[config.mk]
export PLATFORM = ihp-sg13g2
export DESIGN_NAME = flag_cond_unit
export DESIGN_NICKNAME = d
export VERILOG_FILES = /design/src/rtl/flag_cond_unit.sv
export SDC_FILE = /design/constraint.sdc
export NUM_CORES = 1
export LEC_CHECK = 0
export BUFFER_PORTS_ARGS = -buffer_cell sg13g2_buf_2
export CORE_MARGIN = 18
export CORE_UTILIZATION = 30
export CTS_CLUSTER_SIZE = 4
export DETAILED_ROUTE_END_ITERATION = 10
export GPL_TIMING_DRIVEN = 0
export PLACE_DENSITY = 0.54
export SLEW_MARGIN = 20
export SYNTH_ARGS = -nofsm -noshare
export SYNTH_HDL_FRONTEND = slang
export SYNTH_SLANG_ARGS = --single-unit
[constraint.sdc]
create_clock -name clk -period 1.21 [get_ports clk]
set_input_delay 0.0605 -clock clk [delete_from_list [all_inputs] [get_ports clk]]
set_output_delay 0.0605 -clock clk [all_outputs]
set_load 0.01 [all_outputs]
[src/rtl/flag_cond_unit.sv]
// Flag register with per-flag load enables and a 4-bit branch-condition evaluator.
// Includes a LIFO flag stack for saving and restoring flags on call/interrupt entry and return.
module flag_cond_unit #(
  parameter int NFLAGS      = 4,
  parameter int STACK_DEPTH = 4
) (
  input  logic              clk,
  input  logic              rst,
  input  logic [NFLAGS-1:0] flags_in,
  input  logic [NFLAGS-1:0] set_mask,
  input  logic [3:0]        cond_sel,
  input  logic              cond_en,
  input  logic              push,
  input  logic              pop,
  input  logic              err_clr,
  output logic              j_out,
  output logic [NFLAGS-1:0] flags_out,
  output logic              stk_full,
  output logic              stk_empty,
  output logic              stk_err
);
  localparam int CW = $clog2(STACK_DEPTH + 1);
  localparam int AW = (STACK_DEPTH > 1) ? $clog2(STACK_DEPTH) : 1;
  localparam logic [CW-1:0] FULL_CNT = CW'(STACK_DEPTH);

  logic [NFLAGS-1:0] flags_q, flags_d, loaded_flags;
  logic [CW-1:0]     count_q, count_d;
  logic              stk_err_q, stk_err_d;
  logic [NFLAGS-1:0] stack_mem [2**AW];
  logic [AW-1:0]     wr_idx, rd_idx;
  logic              do_push, do_pop, err_set, cond_hit;
  logic              flag_z, flag_n, flag_c, flag_v;

  assign stk_full  = (count_q == FULL_CNT);
  assign stk_empty = (count_q == '0);

  // Simultaneous push and pop cancel out: no stack movement and no error.
  assign do_push = push & ~pop & ~stk_full;
  assign do_pop  = pop & ~push & ~stk_empty;
  assign err_set = (push & ~pop & stk_full) | (pop & ~push & stk_empty);

  assign wr_idx = count_q[AW-1:0];
  assign rd_idx = AW'(count_q - CW'(1));

  genvar gi;
  generate
    for (gi = 0; gi < NFLAGS; gi++) begin : g_flag_load
      assign loaded_flags[gi] = set_mask[gi] ? flags_in[gi] : flags_q[gi];
    end
  endgenerate

  always_comb begin
    flags_d   = loaded_flags;
    count_d   = count_q;
    stk_err_d = err_set | (stk_err_q & ~err_clr);
    if (do_push) begin
      count_d = count_q + CW'(1);
    end else if (do_pop) begin
      flags_d = stack_mem[rd_idx];
      count_d = count_q - CW'(1);
    end
  end

  always_ff @(posedge clk or posedge rst) begin
    if (rst) begin
      flags_q   <= '0;
      count_q   <= '0;
      stk_err_q <= 1'b0;
    end else begin
      flags_q   <= flags_d;
      count_q   <= count_d;
      stk_err_q <= stk_err_d;
    end
  end

  // Stack contents are left untouched by reset; the occupancy count alone defines validity.
  always_ff @(posedge clk) begin
    if (do_push) begin
      stack_mem[wr_idx] <= flags_q;
    end
  end

  assign flag_z = flags_q[0];
  assign flag_n = flags_q[1];
  assign flag_c = flags_q[2];
  assign flag_v = flags_q[3];

  always_comb begin
    cond_hit = 1'b0;
    case (cond_sel)
      4'd0:  cond_hit = 1'b0;
      4'd1:  cond_hit = 1'b1;
      4'd2:  cond_hit = flag_z;
      4'd3:  cond_hit = ~flag_z;
      4'd4:  cond_hit = flag_n;
      4'd5:  cond_hit = ~flag_n;
      4'd6:  cond_hit = flag_c;
      4'd7:  cond_hit = ~flag_c;
      4'd8:  cond_hit = flag_v;
      4'd9:  cond_hit = ~flag_v;
      4'd10: cond_hit = flag_c & ~flag_z;
      4'd11: cond_hit = ~flag_c | flag_z;
      4'd12: cond_hit = (flag_n == flag_v);
      4'd13: cond_hit = (flag_n != flag_v);
      4'd14: cond_hit = ~flag_z & (flag_n == flag_v);
      4'd15: cond_hit = flag_z | (flag_n != flag_v);
      default: cond_hit = 1'b0;
    endcase
  end

  assign j_out     = cond_en & cond_hit;
  assign flags_out = flags_q;
  assign stk_err   = stk_err_q;
endmodule

[ihp-sg13g2_excerpts/config.mk]
# Excerpt of ihp-sg13g2/config.mk
# A value set with ?= is a default, which the design's own settings replace.
export DONT_USE_CELLS += \
sg13g2_lgcp_1 \
sg13g2_sighold \
sg13g2_slgcp_1 \
sg13g2_dfrbp_2
export IO_PLACER_V ?= Metal2
export IO_PLACER_H ?= Metal3
export MIN_ROUTING_LAYER    ?= Metal2
export MAX_ROUTING_LAYER    ?= Metal5
[ihp-sg13g2_excerpts/tech.lef]
# Excerpt of ihp-sg13g2/lef/sg13g2_tech.lef
LAYER Metal1
  TYPE ROUTING ;
  DIRECTION HORIZONTAL ;
  PITCH 0.42 ;
  WIDTH 0.16 ;
END Metal1
LAYER Metal2
  TYPE ROUTING ;
  DIRECTION VERTICAL ;
  PITCH 0.48 ;
  WIDTH 0.20 ;
END Metal2
LAYER Metal3
  TYPE ROUTING ;
  DIRECTION HORIZONTAL ;
  PITCH 0.42 ;
  WIDTH 0.20 ;
END Metal3
LAYER Metal4
  TYPE ROUTING ;
  DIRECTION VERTICAL ;
  PITCH 0.48 ;
  WIDTH 0.20 ;
END Metal4
LAYER Metal5
  TYPE ROUTING ;
  DIRECTION HORIZONTAL ;
  PITCH 0.42 ;
  WIDTH 0.20 ;
END Metal5
# Excerpt of ihp-sg13g2/lef/sg13g2_stdcell.lef
SITE CoreSite
  CLASS CORE ;
  SIZE 0.48 BY 3.78 ;
END CoreSite
[ihp-sg13g2_excerpts/setRC.tcl]
# Excerpt of ihp-sg13g2/setRC.tcl
# kohm/um and pF/um, for estimates until the routed wires are extracted.
set_layer_rc -layer Metal2 -resistance 2.53519E-03 -capacitance 1.69121E-04
set_layer_rc -layer Metal3 -resistance 1.54329E-03 -capacitance 1.82832E-04
set_layer_rc -layer Metal4 -resistance 6.31424E-04 -capacitance 1.66454E-04
set_layer_rc -layer Metal5 -resistance 6.84051E-04 -capacitance 8.57431E-05
set_wire_rc -signal -resistance 2.07259E-03 -capacitance 1.73072E-04
set_wire_rc -clock -resistance 2.48603E-03 -capacitance 1.44812E-04
[ihp-sg13g2_excerpts/cells.lib]
/* Parts of the Liberty data used for synthesis and timing (excerpt, values as in the source).
   Cells: for some kinds of gate, the type with the most total area after synthesis of the first
   run. It also covers part of the worst setup path after layout of the first run. Some of that
   path's arcs have their delay table, in full. The other tables are samples, cut to their first
   index points. Other cells, attributes and tables are omitted. */
/* ihp-sg13g2/lib/sg13g2_stdcell_typ_1p20V_25C.lib */
library (sg13g2_stdcell_typ_1p20V_25C) {
  delay_model : table_lookup;
  capacitive_load_unit (1,pf);
  leakage_power_unit : "1pW";
  time_unit : "1ns";
  voltage_unit : "1V";
  nom_temperature : 25;
  nom_voltage : 1.2;
  operating_conditions (sg13g2_stdcell_typ_1p20V_25C) {
    process : 1;
    temperature : 25;
    voltage : 1.2;
  }
  lu_table_template (TIMING_DELAY_7x7ds1) {
    variable_1 : input_net_transition;
    variable_2 : total_output_net_capacitance;
  }
  power_lut_template (passive_POWER_7x1ds1) {
    variable_1 : input_transition_time;
  }
  cell (sg13g2_a21oi_1) {
    area : 9.072;
    cell_leakage_power : 114.477;
    pin (Y) {
      direction : "output";
      function : "!((A1*A2)+B1)";
      timing () {
        related_pin : "A1";
        timing_sense : negative_unate;
        timing_type : combinational;
        cell_fall (TIMING_DELAY_7x7ds1) {
          index_1 ("0.0186, 0.0966, 0.174, 0.3294, 0.6408, 1.263, 2.5074");
          index_2 ("0.001, 0.0234, 0.039, 0.0648, 0.108, 0.18, 0.3");
          values ( \
            "0.0394872, 0.134277, 0.198303, 0.303911, 0.480465, 0.77393, 1.26324", \
            "0.0686326, 0.176287, 0.240891, 0.346468, 0.522885, 0.816986, 1.30587", \
            "0.0868663, 0.213236, 0.281434, 0.38842, 0.564757, 0.85844, 1.34795", \
            "0.112125, 0.271752, 0.351187, 0.467424, 0.647851, 0.941855, 1.43065", \
            "0.147382, 0.359059, 0.459309, 0.598676, 0.801644, 1.10879, 1.59943", \
            "0.194549, 0.483526, 0.615471, 0.796653, 1.04631, 1.40214, 1.92879", \
            "0.256659, 0.649864, 0.832757, 1.07519, 1.40579, 1.85542, 2.48437" \
          );
        }
      }
    }
    pin (A1) {
      direction : "input";
      capacitance : 0.00301392;
    }
    pin (A2) {
      direction : "input";
      capacitance : 0.00304949;
    }
    pin (B1) {
      direction : "input";
      capacitance : 0.00287829;
    }
  }
  cell (sg13g2_buf_2) {
    area : 9.072;
    pin (X) {
      direction : "output";
      function : "A";
      timing () {
        related_pin : "A";
        timing_sense : positive_unate;
        timing_type : combinational;
        cell_fall (TIMING_DELAY_7x7ds1) {
          index_1 ("0.0186, 0.0966, 0.174, 0.3294, 0.6408, 1.263, 2.5074");
          index_2 ("0.001, 0.0468, 0.078, 0.1296, 0.216, 0.36, 0.6");
          values ( \
            "0.0610477, 0.122568, 0.157706, 0.215185, 0.311077, 0.470558, 0.736255", \
            "0.0973287, 0.160149, 0.195372, 0.252816, 0.348678, 0.508213, 0.773823", \
            "0.121182, 0.185907, 0.221283, 0.278717, 0.374545, 0.533945, 0.799671", \
            "0.154834, 0.224317, 0.259635, 0.317004, 0.4127, 0.572011, 0.837483", \
            "0.200369, 0.278554, 0.314848, 0.371552, 0.466412, 0.625818, 0.890958", \
            "0.25536, 0.348347, 0.386094, 0.442896, 0.537948, 0.696205, 0.961124", \
            "0.323575, 0.436744, 0.478766, 0.539276, 0.635419, 0.794093, 1.05872" \
          );
        }
      }
    }
    pin (A) {
      direction : "input";
      capacitance : 0.00261926;
    }
  }
  cell (sg13g2_dfrbpq_1) {
    area : 48.9888;
    cell_leakage_power : 510.516;
    pin (Q) {
      direction : "output";
      function : "IQ";
    }
    pin (CLK) {
      direction : "input";
      capacitance : 0.00276968;
      internal_power () {
        rise_power (passive_POWER_7x1ds1) {
          index_1 ("0.0186, 0.0966");
          values ( \
            "0.0110468, 0.0106605" \
          );
        }
      }
    }
    pin (D) {
      direction : "input";
      capacitance : 0.00141962;
    }
    pin (RESET_B) {
      direction : "input";
      capacitance : 0.00508666;
    }
    ff (IQ,IQN) {
      clear : "RESET_B'";
      clocked_on : "CLK";
      next_state : "D";
    }
  }
  cell (sg13g2_mux2_1) {
    area : 18.144;
    cell_leakage_power : 246.339;
    pin (X) {
      direction : "output";
      function : "(!S*A0)+(S*A1)";
    }
    pin (A0) {
      direction : "input";
      capacitance : 0.00278055;
    }
    pin (A1) {
      direction : "input";
      capacitance : 0.00288461;
    }
    pin (S) {
      direction : "input";
      capacitance : 0.00505031;
    }
  }
  cell (sg13g2_o21ai_1) {
    area : 9.072;
    cell_leakage_power : 126.64;
    pin (Y) {
      direction : "output";
      function : "!((A1+A2)*B1)";
      timing () {
        related_pin : "A2";
        timing_sense : negative_unate;
        timing_type : combinational;
        cell_fall (TIMING_DELAY_7x7ds1) {
          index_1 ("0.0186, 0.0966, 0.174, 0.3294, 0.6408, 1.263, 2.5074");
          index_2 ("0.001, 0.0234, 0.039, 0.0648, 0.108, 0.18, 0.3");
          values ( \
            "0.0393224, 0.133673, 0.19786, 0.304057, 0.481726, 0.777599, 1.27088", \
            "0.0625656, 0.168741, 0.233757, 0.340186, 0.518086, 0.81456, 1.30742", \
            "0.0752713, 0.197652, 0.26575, 0.373535, 0.551716, 0.848064, 1.34173", \
            "0.0903018, 0.244209, 0.320506, 0.435625, 0.617644, 0.914489, 1.40805", \
            "0.105905, 0.314431, 0.408094, 0.540585, 0.739224, 1.04678, 1.54334", \
            "0.119384, 0.412472, 0.536391, 0.703169, 0.938571, 1.28172, 1.80436", \
            "0.127418, 0.532428, 0.707497, 0.935265, 1.23622, 1.65535, 2.25106" \
          );
        }
      }
    }
    pin (A1) {
      direction : "input";
      capacitance : 0.00337155;
    }
    pin (A2) {
      direction : "input";
      capacitance : 0.0033406;
    }
    pin (B1) {
      direction : "input";
      capacitance : 0.00320963;
    }
  }
}
# ---- The excerpt's cells in the synthesized netlist of the first run
# cell_type count total_area_um2
set synth_cell_usage {}
lappend synth_cell_usage {dfrbpq_1 24 1175.7}
lappend synth_cell_usage {mux2_1 16 290.3}
lappend synth_cell_usage {o21ai_1 11 99.8}
lappend synth_cell_usage {a21oi_1 7 63.5}
lappend synth_cell_usage {buf_2 3 27.2}
lappend synth_cell_usage {{types not in the excerpt (20)} 51 611.5}
lappend synth_cell_usage {{all cells} 112 2268.0}

# ---- Slew, load and delay along the final worst setup path of the first run
# Extracted parasitics: loads include the wires, and delays are computed at the effective capacitance, not at the whole load.
dict set report layout_launch {
  path_kind {reg2out}
  launch_clock_arrival_ns 0.1901
}
# cell_type arc edge_in_out input_wire_delay_ns input_slew_ns fanout load_cap_pF cell_delay_ns t_out_ns
set layout_arcs {}
lappend layout_arcs {dfrbpq_2 CLK->Q rise->rise 0.0000 0.0434 8 0.0355 0.2332 0.4233}
lappend layout_arcs {nand2b_1 A_N->Y rise->rise 0.0003 0.0824 2 0.0080 0.0998 0.5235}
lappend layout_arcs {o21ai_1 A2->Y rise->fall 0.0001 0.0485 1 0.0049 0.0654 0.5890}
lappend layout_arcs {a221oi_1 B1->Y fall->rise 0.0000 0.0512 2 0.0118 0.2038 0.7928}
lappend layout_arcs {or3_1 A->X rise->rise 0.0002 0.2104 1 0.0036 0.1510 0.9441}
lappend layout_arcs {a21oi_1 A1->Y rise->fall 0.0000 0.0326 1 0.0039 0.0571 1.0012}
lappend layout_arcs {buf_2 A->X fall->fall 0.0000 0.0510 1 0.0135 0.0930 1.0942}
dict set report layout_path_end {
  arrival_ns 1.0944
  t_required_ns 1.1495
  path_slack_ns 0.0551
}

==> results of run 1 <==
## cells by family after synthesis
family	after synthesis	synth area share
buffers and inverters	9	0.0304
xor gates and xnor gates	3	0.0192
other	1	0.00320
AOI/OAI and AO/OA	22	0.0976
and+or+nand+nor	33	0.136
DFF	24	0.518
muxes	20	0.195
## cell type report
cell class | instances | area, sq um | share of cell area
Sequential cell | 24 | 1180 | 0.431
Tie cell | 16 | 116 | 0.0424
Timing Repair Buffer | 32 | 287 | 0.105
Buffer | 4 | 41.7 | 0.0152
Inverter | 5 | 27.2 | 0.00993
Clock buffer | 5 | 72.6 | 0.0265
Multi-Input combinational cell | 78 | 1020 | 0.371
## routing by layer
layer / share of wire / up-vias / GRT usage
Metal1: - / 510 / -
Metal2: 0.54 / 409 / 0.105
Metal3: 0.44 / 10 / 0.0640
Metal4: 0.015 / 0 / 0
Metal5: 0 / - / 0
## report_power, final
group          switching (mW)  internal [mW]
Clock                   0.162          0.152
Sequential              0.130           1.52
Combinational           0.323          0.454
Total                   0.616           2.13
## synth_stat cells, types with 2 or more instances
cell type  count  area (sq um)
a221oi_1       4          58.1
nand2b_1       7          63.5
nor2b_1        5          45.4
a21oi_1        7          63.5
inv_1          5          27.2
nand3_1        2          18.1
dfrbpq_1      24          1180
xnor2_1        2          29.0
buf_2          3          27.2
mux4_1         4           152
o21ai_1       11          99.8
nand2_1        5          36.3
mux2_1        16           290
nor2_1         4          29.0
nor2_2         3          32.7
## registers in the layout, indices dropped and copies added (netlist names)
signal / cells
count_q: 3
flags_out: 4
stack_mem: 16
stk_err: 1
## metrics by stage
stage,TNS [ns],hold slack (ns)
CTS,0,0.0423
floorplan,0,0.184
global route,-0.0525,0.0395
finish,0,0.0546
global placement,0,0.250
detailed placement,0,0.263
## path summary, 6_finish.rpt
path | startpoint | endpoint | cells past startpoint
worst max-delay path | flags_out[0]$_DFF_PP0_ | j_out | 6
worst min-delay path | err_clr | stk_err$_DFF_PP0_ | 3
worst max register to register | count_q[0]$_DFFE_PP0P_ | stack_mem[1][2]$_DFFE_PP_ | 5
worst min register to register | stk_err$_DFF_PP0_ | stk_err$_DFF_PP0_ | 2
max in group asynchronous | rst | count_q[0]$_DFFE_PP0P_ | 2
min in group asynchronous | rst | flags_out[1]$_DFF_PP0_ | 2
## worst reg2reg max path, stage delays in order, from the launching register on
cell,delay (ns)
dfrbpq_1,0.20
buf_2,0.11
buf_2,0.15
nand2_1,0.10
nor2_2,0.17
mux2_1,0.20
## what timing repair did
action | CTS | global route
endpoints found under the hold margin | 0 | 0
hold buffers | 0 | 0
pin swaps | 3 | 6
setup buffers | 3 | 2
gates resized for setup | 6 | 1
endpoints found under the setup margin | 1 | 9
==> out/qor.yml, run 1 <==
tapCellCount: 0
final_cells: 164
max_slew_margin: 0.891
drv_slew: 0
grt_max_degree: 9
worst_slew_pin_slew_ns: 0.274
diodes: 0
dpl.cell_count: 155
area.growth.synth_to_final_pct: 20.9
fp.coreArea_sq_um: 7190
die_x_um: 123
metal2Wirelength_mm: 2.32
mostFrequentLayoutCells: "buf_2 (29), dfrbpq_1 (21), mux2_1 (16), tiehi (16), o21ai_1 (11)"
root_buffer: "buf_4"
drive_gt1_frac: 0.274
pin_count: 26
antenna_found_initial: 0
syn_area_sq_um: 2270
cts_tree: "done"
timing.critical_path.slowest_stage_cell: "dfrbpq_2"
ys_warn_count: 1
min_period_ns: 1.15
drt.antenna.violating_nets: 0
max-cap-violations: 0
fin_crit_sh: 0.954
fmax_mhz: 866
ys_seq_elements: 24
postLayoutCoreUtil: 0.382
die_y_um: 123
hp-class: "primary input to flip-flop"
metal3_length_mm: 1.88
grt_pass1_wl_mm: 6.68
track_usage: 0.0410
slowest_delay_ns: 0.23
clk_pin_slew_worst_paths_ns: 0.04
fp-row-count: 22
yosysUniqueCellTypes: 25
start_kind: "flip-flop"
worstPathRequired_ns: 1.15
routed-wl-metal4_um: 64
dp_hpwl_mm: 3.32
wl_per_cell_um: 26.0
fin_ws_ns: 0.0551
firstDrtPassIters: 4
syn_avg_cell_area_sq_um: 20.3
status: "finished clean"
critPathBufInv: 1
drv_fanout: 0
routed_via_density: 5.66
place_area_sq_um: 2630
vias: 929
drc: 0
p_total_mw: 2.74
rsz0062_at_grt: "true"
netlist_instances: 112
start_util: 0.316
portBuffers: 25
power_density_nw_per_um2: 1000
fin_nets: 184
end_kind: "output port"
crit_type: "flip-flop to output port"
die-area_sq_um: 15100
finClkSkew_ns: 0.00275
critPathMaxFanout: 8
finalWirelength_mm: 4.26
cts.path.max_buffers: 2
finalSetupViolCount: 0
grt_pass1_vias: 973
arrival_ns: 1.09
stdcell_area_sq_um: 2740
pre_cts_slack_ns: 0.0514
grt_overflow: 0
cts_inserted_buffers: 5
critPathTopFamily: "compound AO/OA/AOI/OAI gates"
worstPathCellList: "nand2b_1, o21ai_1, a221oi_1, or3_1, a21oi_1, buf_2"
yosysSeqAreaShare: 0.518
final_common_cell: "buf_2"
final_hold_viol_count: 0
fill_cells: 464
ir_worst_vdd_v: 0.00351
synth_ff_type: "dfrbpq_1"
clk_latency_ns: 0.19
regToRegSetupSlack_ns: 0.16
drt-initial-drc-count: 63
leakagePower_nw: 290
clock_sinks: 24
place.gp.congestion: 0.530
h-tree-depth: 2
No activity file was read; power rests on OpenSTA's default activity.
==> run 2, diff against run 1 <==
--- a/config.mk
+++ b/config.mk
@@ -7,11 +7,11 @@
 export LEC_CHECK = 0
 export BUFFER_PORTS_ARGS = -buffer_cell sg13g2_buf_2
 export CORE_MARGIN = 18
-export CORE_UTILIZATION = 30
+export CORE_UTILIZATION = 55
 export CTS_CLUSTER_SIZE = 4
 export DETAILED_ROUTE_END_ITERATION = 10
 export GPL_TIMING_DRIVEN = 0
-export PLACE_DENSITY = 0.54
+export PLACE_DENSITY = 0.86
 export SLEW_MARGIN = 20
 export SYNTH_ARGS = -nofsm -noshare
 export SYNTH_HDL_FRONTEND = slang
==> run 2 against run 1 <==
Compared with the run above:
- cell area shrank 0.53%
- register-to-register slack lost 0.05 ns
- cell count shrank 0.61%
- combinational power grew 1%
- via count grew 0.43%
- sequential share of layout area grew 0.16 points
- clock skew grew 0.0044 ns
- critical path type unchanged
==> out/qor.yml, run 2 (synthesis results as in run 1) <==
status: "finished clean"  # unchanged
start_kind: "flip-flop"  # unchanged
power_density_nw_per_um2: 983  # was 1000 nW/um^2
die_x_um: 100  # was 123 um
largest_reg_flops: 16  # unchanged
hp-class: "primary input to flip-flop"  # unchanged
clock_sinks: 24  # unchanged
end_kind: "output port"  # unchanged
ir_worst_vdd_v: 0.0102  # was 0.00351 V
max_slew_margin: 0.897  # was 0.891
worstPathRequired_ns: 1.15  # about the same
fin_crit_sh: 0.993  # was 0.954
clk_latency_ns: 0.20  # was 0.19 ns
grt_pass1_vias: 948  # was 973
antenna_found_initial: 0  # unchanged
worst_slew_pin_slew_ns: 0.257  # was 0.274 ns
crit_type: "flip-flop to output port"  # unchanged
pin_count: 26  # unchanged
portBuffers: 25  # unchanged
drc: 0  # unchanged
power.net_switching_mw: 0.620  # was 0.616 mW
grt_overflow: 0  # unchanged
drt.antenna.violating_nets: 0  # unchanged
mostFrequentLayoutCells: "buf_2 (34), dfrbpq_1 (22), mux2_1 (16), tiehi (16), o21ai_1 (11)"  # was buf_2 (29), dfrbpq_1 (21), mux2_1 (16), tiehi (16), o21ai_1 (11)
min_period_ns: 1.20  # was 1.15 ns
drive_gt1_frac: 0.282  # was 0.274
routed_via_density: 5.72  # was 5.66
cts_tree: "done"  # unchanged
die-area_sq_um: 10000  # was 15100 sq um
finalSetupViolCount: 0  # unchanged
area.growth.synth_to_final_pct: 20.2  # was 20.9%
diodes: 0  # unchanged
arrival_ns: 1.14  # was 1.09 ns
tapCellCount: 0  # unchanged
fin_nets: 183  # was 184
final_hold_viol_count: 0  # unchanged
drv_slew: 0  # unchanged
combPwrFrac: 0.294  # was 0.283
leakagePower_nw: 87.3  # was 290 nW
grt_max_degree: 9  # unchanged
max-cap-violations: 0  # unchanged
rsz0062_at_grt: "true"  # unchanged
fmax_mhz: 833  # was 866 MHz
cts.path.max_buffers: 2  # unchanged
h-tree-depth: 2  # unchanged
root_buffer: "buf_2"  # was buf_4
drv_fanout: 0  # unchanged
finClkSkew_ns: 0.00714  # was 0.00275 ns
fp.coreArea_sq_um: 3860  # was 7190 sq um
place_area_sq_um: 2630  # unchanged
start_util: 0.587  # was 0.316
place.gp.congestion: 0.472  # was 0.530
wl_per_cell_um: 24.7  # was 26.0 um
pwr-share-clk: 0.091  # was 0.115
fin_ws_ns: 0.00889  # was 0.0551 ns
final_common_cell: "buf_2"  # unchanged
regMostFlops: "stack_mem"  # unchanged
internal_power_mw: 2.06  # was 2.13 mW
dp_hpwl_mm: 3.13  # was 3.32 mm
pre_cts_slack_ns: -0.0110  # was 0.0514 ns
stdcell_area_sq_um: 2730  # was 2740 sq um
clk_pin_slew_worst_paths_ns: 0.07  # was 0.04 ns
firstDrtPassIters: 4  # unchanged
switching_share: 0.231  # was 0.225
vias: 933  # was 929
critPathMaxFanout: 5  # was 8
fp-row-count: 16  # was 22
track_usage: 0.0620  # was 0.0410
grt_pass1_wl_mm: 6.36  # was 6.68 mm
power_frac_seq: 0.615  # was 0.602
cts_inserted_buffers: 5  # unchanged
postLayoutCoreUtil: 0.706  # was 0.382
finalWirelength_mm: 4.02  # was 4.26 mm
die_y_um: 100  # was 123 um
drt-initial-drc-count: 71  # was 63
[run 2: stage by stage]
step	setup TNS, ns	cells	hold slack [ns]	total power, mW
floorplan	0	127	0.184	2.18
global placement	0	152	0.251	2.36
detailed placement	-0.0197	155	0.258	2.42
CTS	-0.0327	161	0.0393	2.65
global route	-0.127	163	0.0321	2.81
finish	0	163	0.0400	2.68
[run 2: final cells by class]
cell class,count,area [sq um]
buffer,4,41.7
clock buffer,5,45.4
fill,176,1130
inverter,5,27.2
multi-input combinational,78,1020
sequential,24,1180
tie,16,116
timing repair buffer,31,296
[run 2: final timing paths]
| path | from | endpoint | slack [ns] | cells after the start |
|---|---|---|---|---|
| worst max-delay path | flags_out[3]$_DFF_PP0_ | j_out | 0.009 | 7 |
| worst min-delay path | err_clr | stk_err$_DFF_PP0_ | 0.04 | 3 |
| worst max register to register | count_q[0]$_DFFE_PP0P_ | stack_mem[1][3]$_DFFE_PP_ | 0.11 | 5 |
| worst min register to register | stk_err$_DFF_PP0_ | stk_err$_DFF_PP0_ | 0.30 | 2 |
| max in group asynchronous | rst | flags_out[0]$_DFF_PP0_ | 0.91 | 2 |
| min in group asynchronous | rst | count_q[2]$_DFFE_PP0P_ | 0.27 | 2 |
[run 2: power groups by stage]
stage,clock (mW),sequential [mW],combinational [mW]
final,0.244,1.65,0.788
after global routing,0.274,1.68,0.858
after CTS,0.248,1.64,0.763
after detailed placement,0,1.67,0.753
after global placement,0,1.66,0.697
after floorplan,0,1.63,0.547
[run 2: worst max-delay path, stage by stage, from the launching register on]
cell and delay [ns]:
dfrbpq_2 0.20, buf_8 0.08, nand2b_1 0.09, xnor2_1 0.10
a221oi_1 0.19, or3_1 0.14, a21oi_2 0.06, buf_2 0.09
[run 2: repair_timing]
action | 4_1_cts | 5_1_grt
pin swaps | 2 | 4
setup buffers | 1 | 2
resized for setup | 1 | 6
hold buffers | 0 | 0
setup endpoints to repair | 5 | 5
cloned | 0 | 0
[run 2: per-layer routing]
metal	vias to the layer above	wire [um]	GRT usage	part of all wire
Metal1	504	-	-	-
Metal2	408	2180	0.169	0.54
Metal3	21	1670	0.0867	0.41
Metal4	0	169	0.00348	0.042
Metal5	-	0	0	0
==> run 3, diff against run 2 <==
--- a/config.mk
+++ b/config.mk
@@ -5,6 +5,7 @@
 export SDC_FILE = /design/constraint.sdc
 export NUM_CORES = 1
 export LEC_CHECK = 0
+export ABC_AREA = 1
 export BUFFER_PORTS_ARGS = -buffer_cell sg13g2_buf_2
 export CORE_MARGIN = 18
 export CORE_UTILIZATION = 55
@@ -12,6 +13,7 @@
 export DETAILED_ROUTE_END_ITERATION = 10
 export GPL_TIMING_DRIVEN = 0
 export PLACE_DENSITY = 0.86
+export SKIP_LAST_GASP = 1
 export SLEW_MARGIN = 20
 export SYNTH_ARGS = -nofsm -noshare
 export SYNTH_HDL_FRONTEND = slang
==> run 3 against run 2 <==
Compared with the run above:
- setup slack better by 0.11 ns
- cell area down 0.86%
- global-route usage about the same
==> out/qor.yml, run 3 <==
regMostFlops: "stack_mem"  # unchanged
pin_count: 26  # unchanged
leakagePower_nw: 87.9  # was 87.3 nW
fin_crit_sh: 0.900  # was 0.993
mostFrequentLayoutCells: "nand2_1 (39), buf_2 (30), dfrbpq_1 (23)"  # was buf_2 (34), dfrbpq_1 (22), mux2_1 (16), tiehi (16), o21ai_1 (11)
portBuffers: 25  # unchanged
finClkSkew_ns: 0.00578  # was 0.00714 ns
switching_share: 0.286  # was 0.231
place.gp.congestion: 0.472  # about the same
area.growth.synth_to_final_pct: 17.2  # was 20.2%
routed_via_density: 5.61  # was 5.72
netlist_top_cells_count: "nand2_1 (39), dfrbpq_1 (24), o21ai_1 (22), inv_1 (14), nand3_1 (9)"  # was dfrbpq_1 (24), mux2_1 (16), o21ai_1 (11), a21oi_1 (7), nand2b_1 (7)
clk_latency_ns: 0.20  # about the same
die-area_sq_um: 10200  # was 10000 sq um
clock_sinks: 24  # unchanged
internal_power_mw: 1.92  # was 2.06 mW
finalSetupViolCount: 0  # unchanged
antenna_found_initial: 0  # unchanged
power.net_switching_mw: 0.769  # was 0.620 mW
drive_gt1_frac: 0.216  # was 0.282
max_slew_margin: 0.884  # was 0.897
tapCellCount: 0  # unchanged
firstDrtPassIters: 4  # unchanged
track_usage: 0.0616  # was 0.0620
start_util: 0.593  # was 0.587
status: "finished clean"  # unchanged
drt.antenna.violating_nets: 0  # unchanged
synth_top_area_cell: "dfrbpq_1"  # unchanged
hp-class: "primary input to flip-flop"  # unchanged
cts_inserted_buffers: 5  # unchanged
critPathMaxFanout: 5  # unchanged
arrival_ns: 1.03  # was 1.14 ns
hold_depth: 3  # unchanged
start_kind: "flip-flop"  # unchanged
fin_nets: 224  # was 183
diodes: 0  # unchanged
clk_pin_slew_worst_paths_ns: 0.07  # about the same
synth_top_area_share: 0.510  # was 0.518
cts_tree: "done"  # unchanged
synth_comb_area_leader: "simple AND/OR/NAND/NOR gates"  # was multiplexers
setup-tns-final_ns: 0  # unchanged
power_frac_seq: 0.622  # was 0.615
pwr-share-clk: 0.090  # was 0.091
largest_reg_flops: 16  # unchanged
vias: 1145  # was 933
root_buffer: "buf_2"  # unchanged
h-tree-depth: 2  # unchanged
rsz0062_at_grt: "false"  # was true
grt_max_degree: 9  # unchanged
end_kind: "output port"  # unchanged
yosysSeqAreaShare: 0.510  # was 0.518
dp_hpwl_mm: 3.35  # was 3.13 mm
syn_area_sq_um: 2310  # was 2270 sq um
synth_mux_area_frac: 0  # was 0.195
synth_ff_type: "dfrbpq_1"  # unchanged
worst_slew_pin_slew_ns: 0.292  # was 0.257 ns
fp.coreArea_sq_um: 3890  # was 3860 sq um
synth-xor-area-share: 0.0252  # was 0.0192
final_common_cell: "nand2_1"  # was buf_2
finalWirelength_mm: 4.24  # was 4.02 mm
min_period_ns: 1.09  # was 1.20 ns
ys_seq_elements: 24  # unchanged
ys_warn_count: 1  # unchanged
drc: 0  # unchanged
grt_pass1_vias: 1100  # was 948
ir_worst_vdd_v: 0.00934  # was 0.0102 V
crit_type: "flip-flop to output port"  # unchanged
wl_per_cell_um: 20.8  # was 24.7 um
cts.path.max_buffers: 2  # unchanged
yosysUniqueCellTypes: 18  # was 25
grt_pass1_wl_mm: 6.68  # was 6.36 mm
syn_avg_cell_area_sq_um: 14.6  # was 20.3 sq um
die_y_um: 101  # was 100 um
yosysMostFrequentCell: "nand2_1"  # was dfrbpq_1
power_density_nw_per_um2: 996  # was 983 nW/um^2
reg2reg_depth: 3  # was 5
drv_slew: 0  # unchanged
netlist_top_cells_area: "dfrbpq_1 (51%), nand2_1 (12%), o21ai_1 (8.7%)"  # was dfrbpq_1 (52%), mux2_1 (13%), mux4_1 (6.7%)
cts_setup_buffers: 0  # was 1
grt_overflow: 0  # unchanged
netlist_instances: 158  # was 112
final_hold_viol_count: 0  # unchanged
drv_fanout: 0  # unchanged
synth-compound-area-share: 0.156  # was 0.0976
yosys.area_share.simple: 0.267  # was 0.136
die_x_um: 101  # was 100 um
combPwrFrac: 0.287  # was 0.294
max-cap-violations: 0  # unchanged
postLayoutCoreUtil: 0.695  # was 0.706
drt-initial-drc-count: 44  # was 71
fp-row-count: 16  # unchanged
worstPathRequired_ns: 1.15  # about the same
fmax_mhz: 918  # was 833 MHz
run 3: final timing paths:
path,from,to,slack [ns]
min in group asynchronous,rst,stk_err$_DFF_PP0_,0.23
setup reg to reg,count_q[1]$_DFFE_PP0P_,stack_mem[2][0]$_DFFE_PP_,0.15
max in group asynchronous,rst,flags_out[0]$_DFF_PP0_,0.95
setup / recovery,flags_out[3]$_DFF_PP0_,j_out,0.12
hold / removal,pop,stk_err$_DFF_PP0_,0.06
hold reg to reg,stack_mem[2][1]$_DFFE_PP_,stack_mem[2][1]$_DFFE_PP_,0.30
run 3: layout make-up:
| class | instances | area [sq um] |
|---|---|---|
| Sequential cell | 24 | 1180 |
| Timing Repair Buffer | 26 | 234 |
| Inverter | 16 | 92.5 |
| Fill cell | 194 | 1190 |
| Clock buffer | 5 | 45.4 |
| Tie cell | 16 | 116 |
| Multi-Input combinational cell | 117 | 1040 |
run 3: kinds of logic after synthesis:
family | after synthesis
buffers and inverters | 16
XOR/XNOR | 4
other | 1
flip-flops | 24
AO/OA/AOI/OAI | 38
AND/OR/NAND/NOR | 75
run 3: worst max-delay path, cell delays in order (launching register included):
cell and delay [ns]:
dfrbpq_1 0.25, xor2_1 0.12, nand2_1 0.08, nand2_1 0.05, nand2_1 0.06, nand3_1 0.05
nor2b_1 0.10, nor2b_1 0.04, buf_2 0.08
run 3: routing by layer:
layer / GRT usage / wire [um] / share of wire
Metal2: 0.165 / 2320 / 0.55
Metal3: 0.0908 / 1820 / 0.43
Metal4: 0 / 97 / 0.023
Metal5: 0 / 0 / 0
run 3: stage by stage:
step	hold WS [ns]	power [mW]	area (sq um)	instances	setup slack [ns]
after floorplan	0.184	2.19	2410	173	0.321
after global placement	0.272	2.40	2640	198	0.223
after detailed placement	0.280	2.46	2650	199	0.183
after CTS	0.0555	2.69	2690	204	0.0271
after global routing	0.0578	2.85	2700	204	0.0187
final	0.0634	2.69	2700	204	0.121
run 3: repair_timing:
item | in CTS | in global routing
hold buffers | 0 | 0
gates resized for setup | 0 | 3
setup endpoints to repair | 0 | 1
run 3: power groups by stage:
stage                     Combinational [mW]  Sequential [mW]  Clock, mW
final                                  0.773             1.68      0.243
after detailed placement               0.764             1.69          0
after CTS                              0.768             1.67      0.251
after floorplan                        0.523             1.67          0
after global placement                 0.720             1.68          0
after global routing                   0.870             1.70      0.279
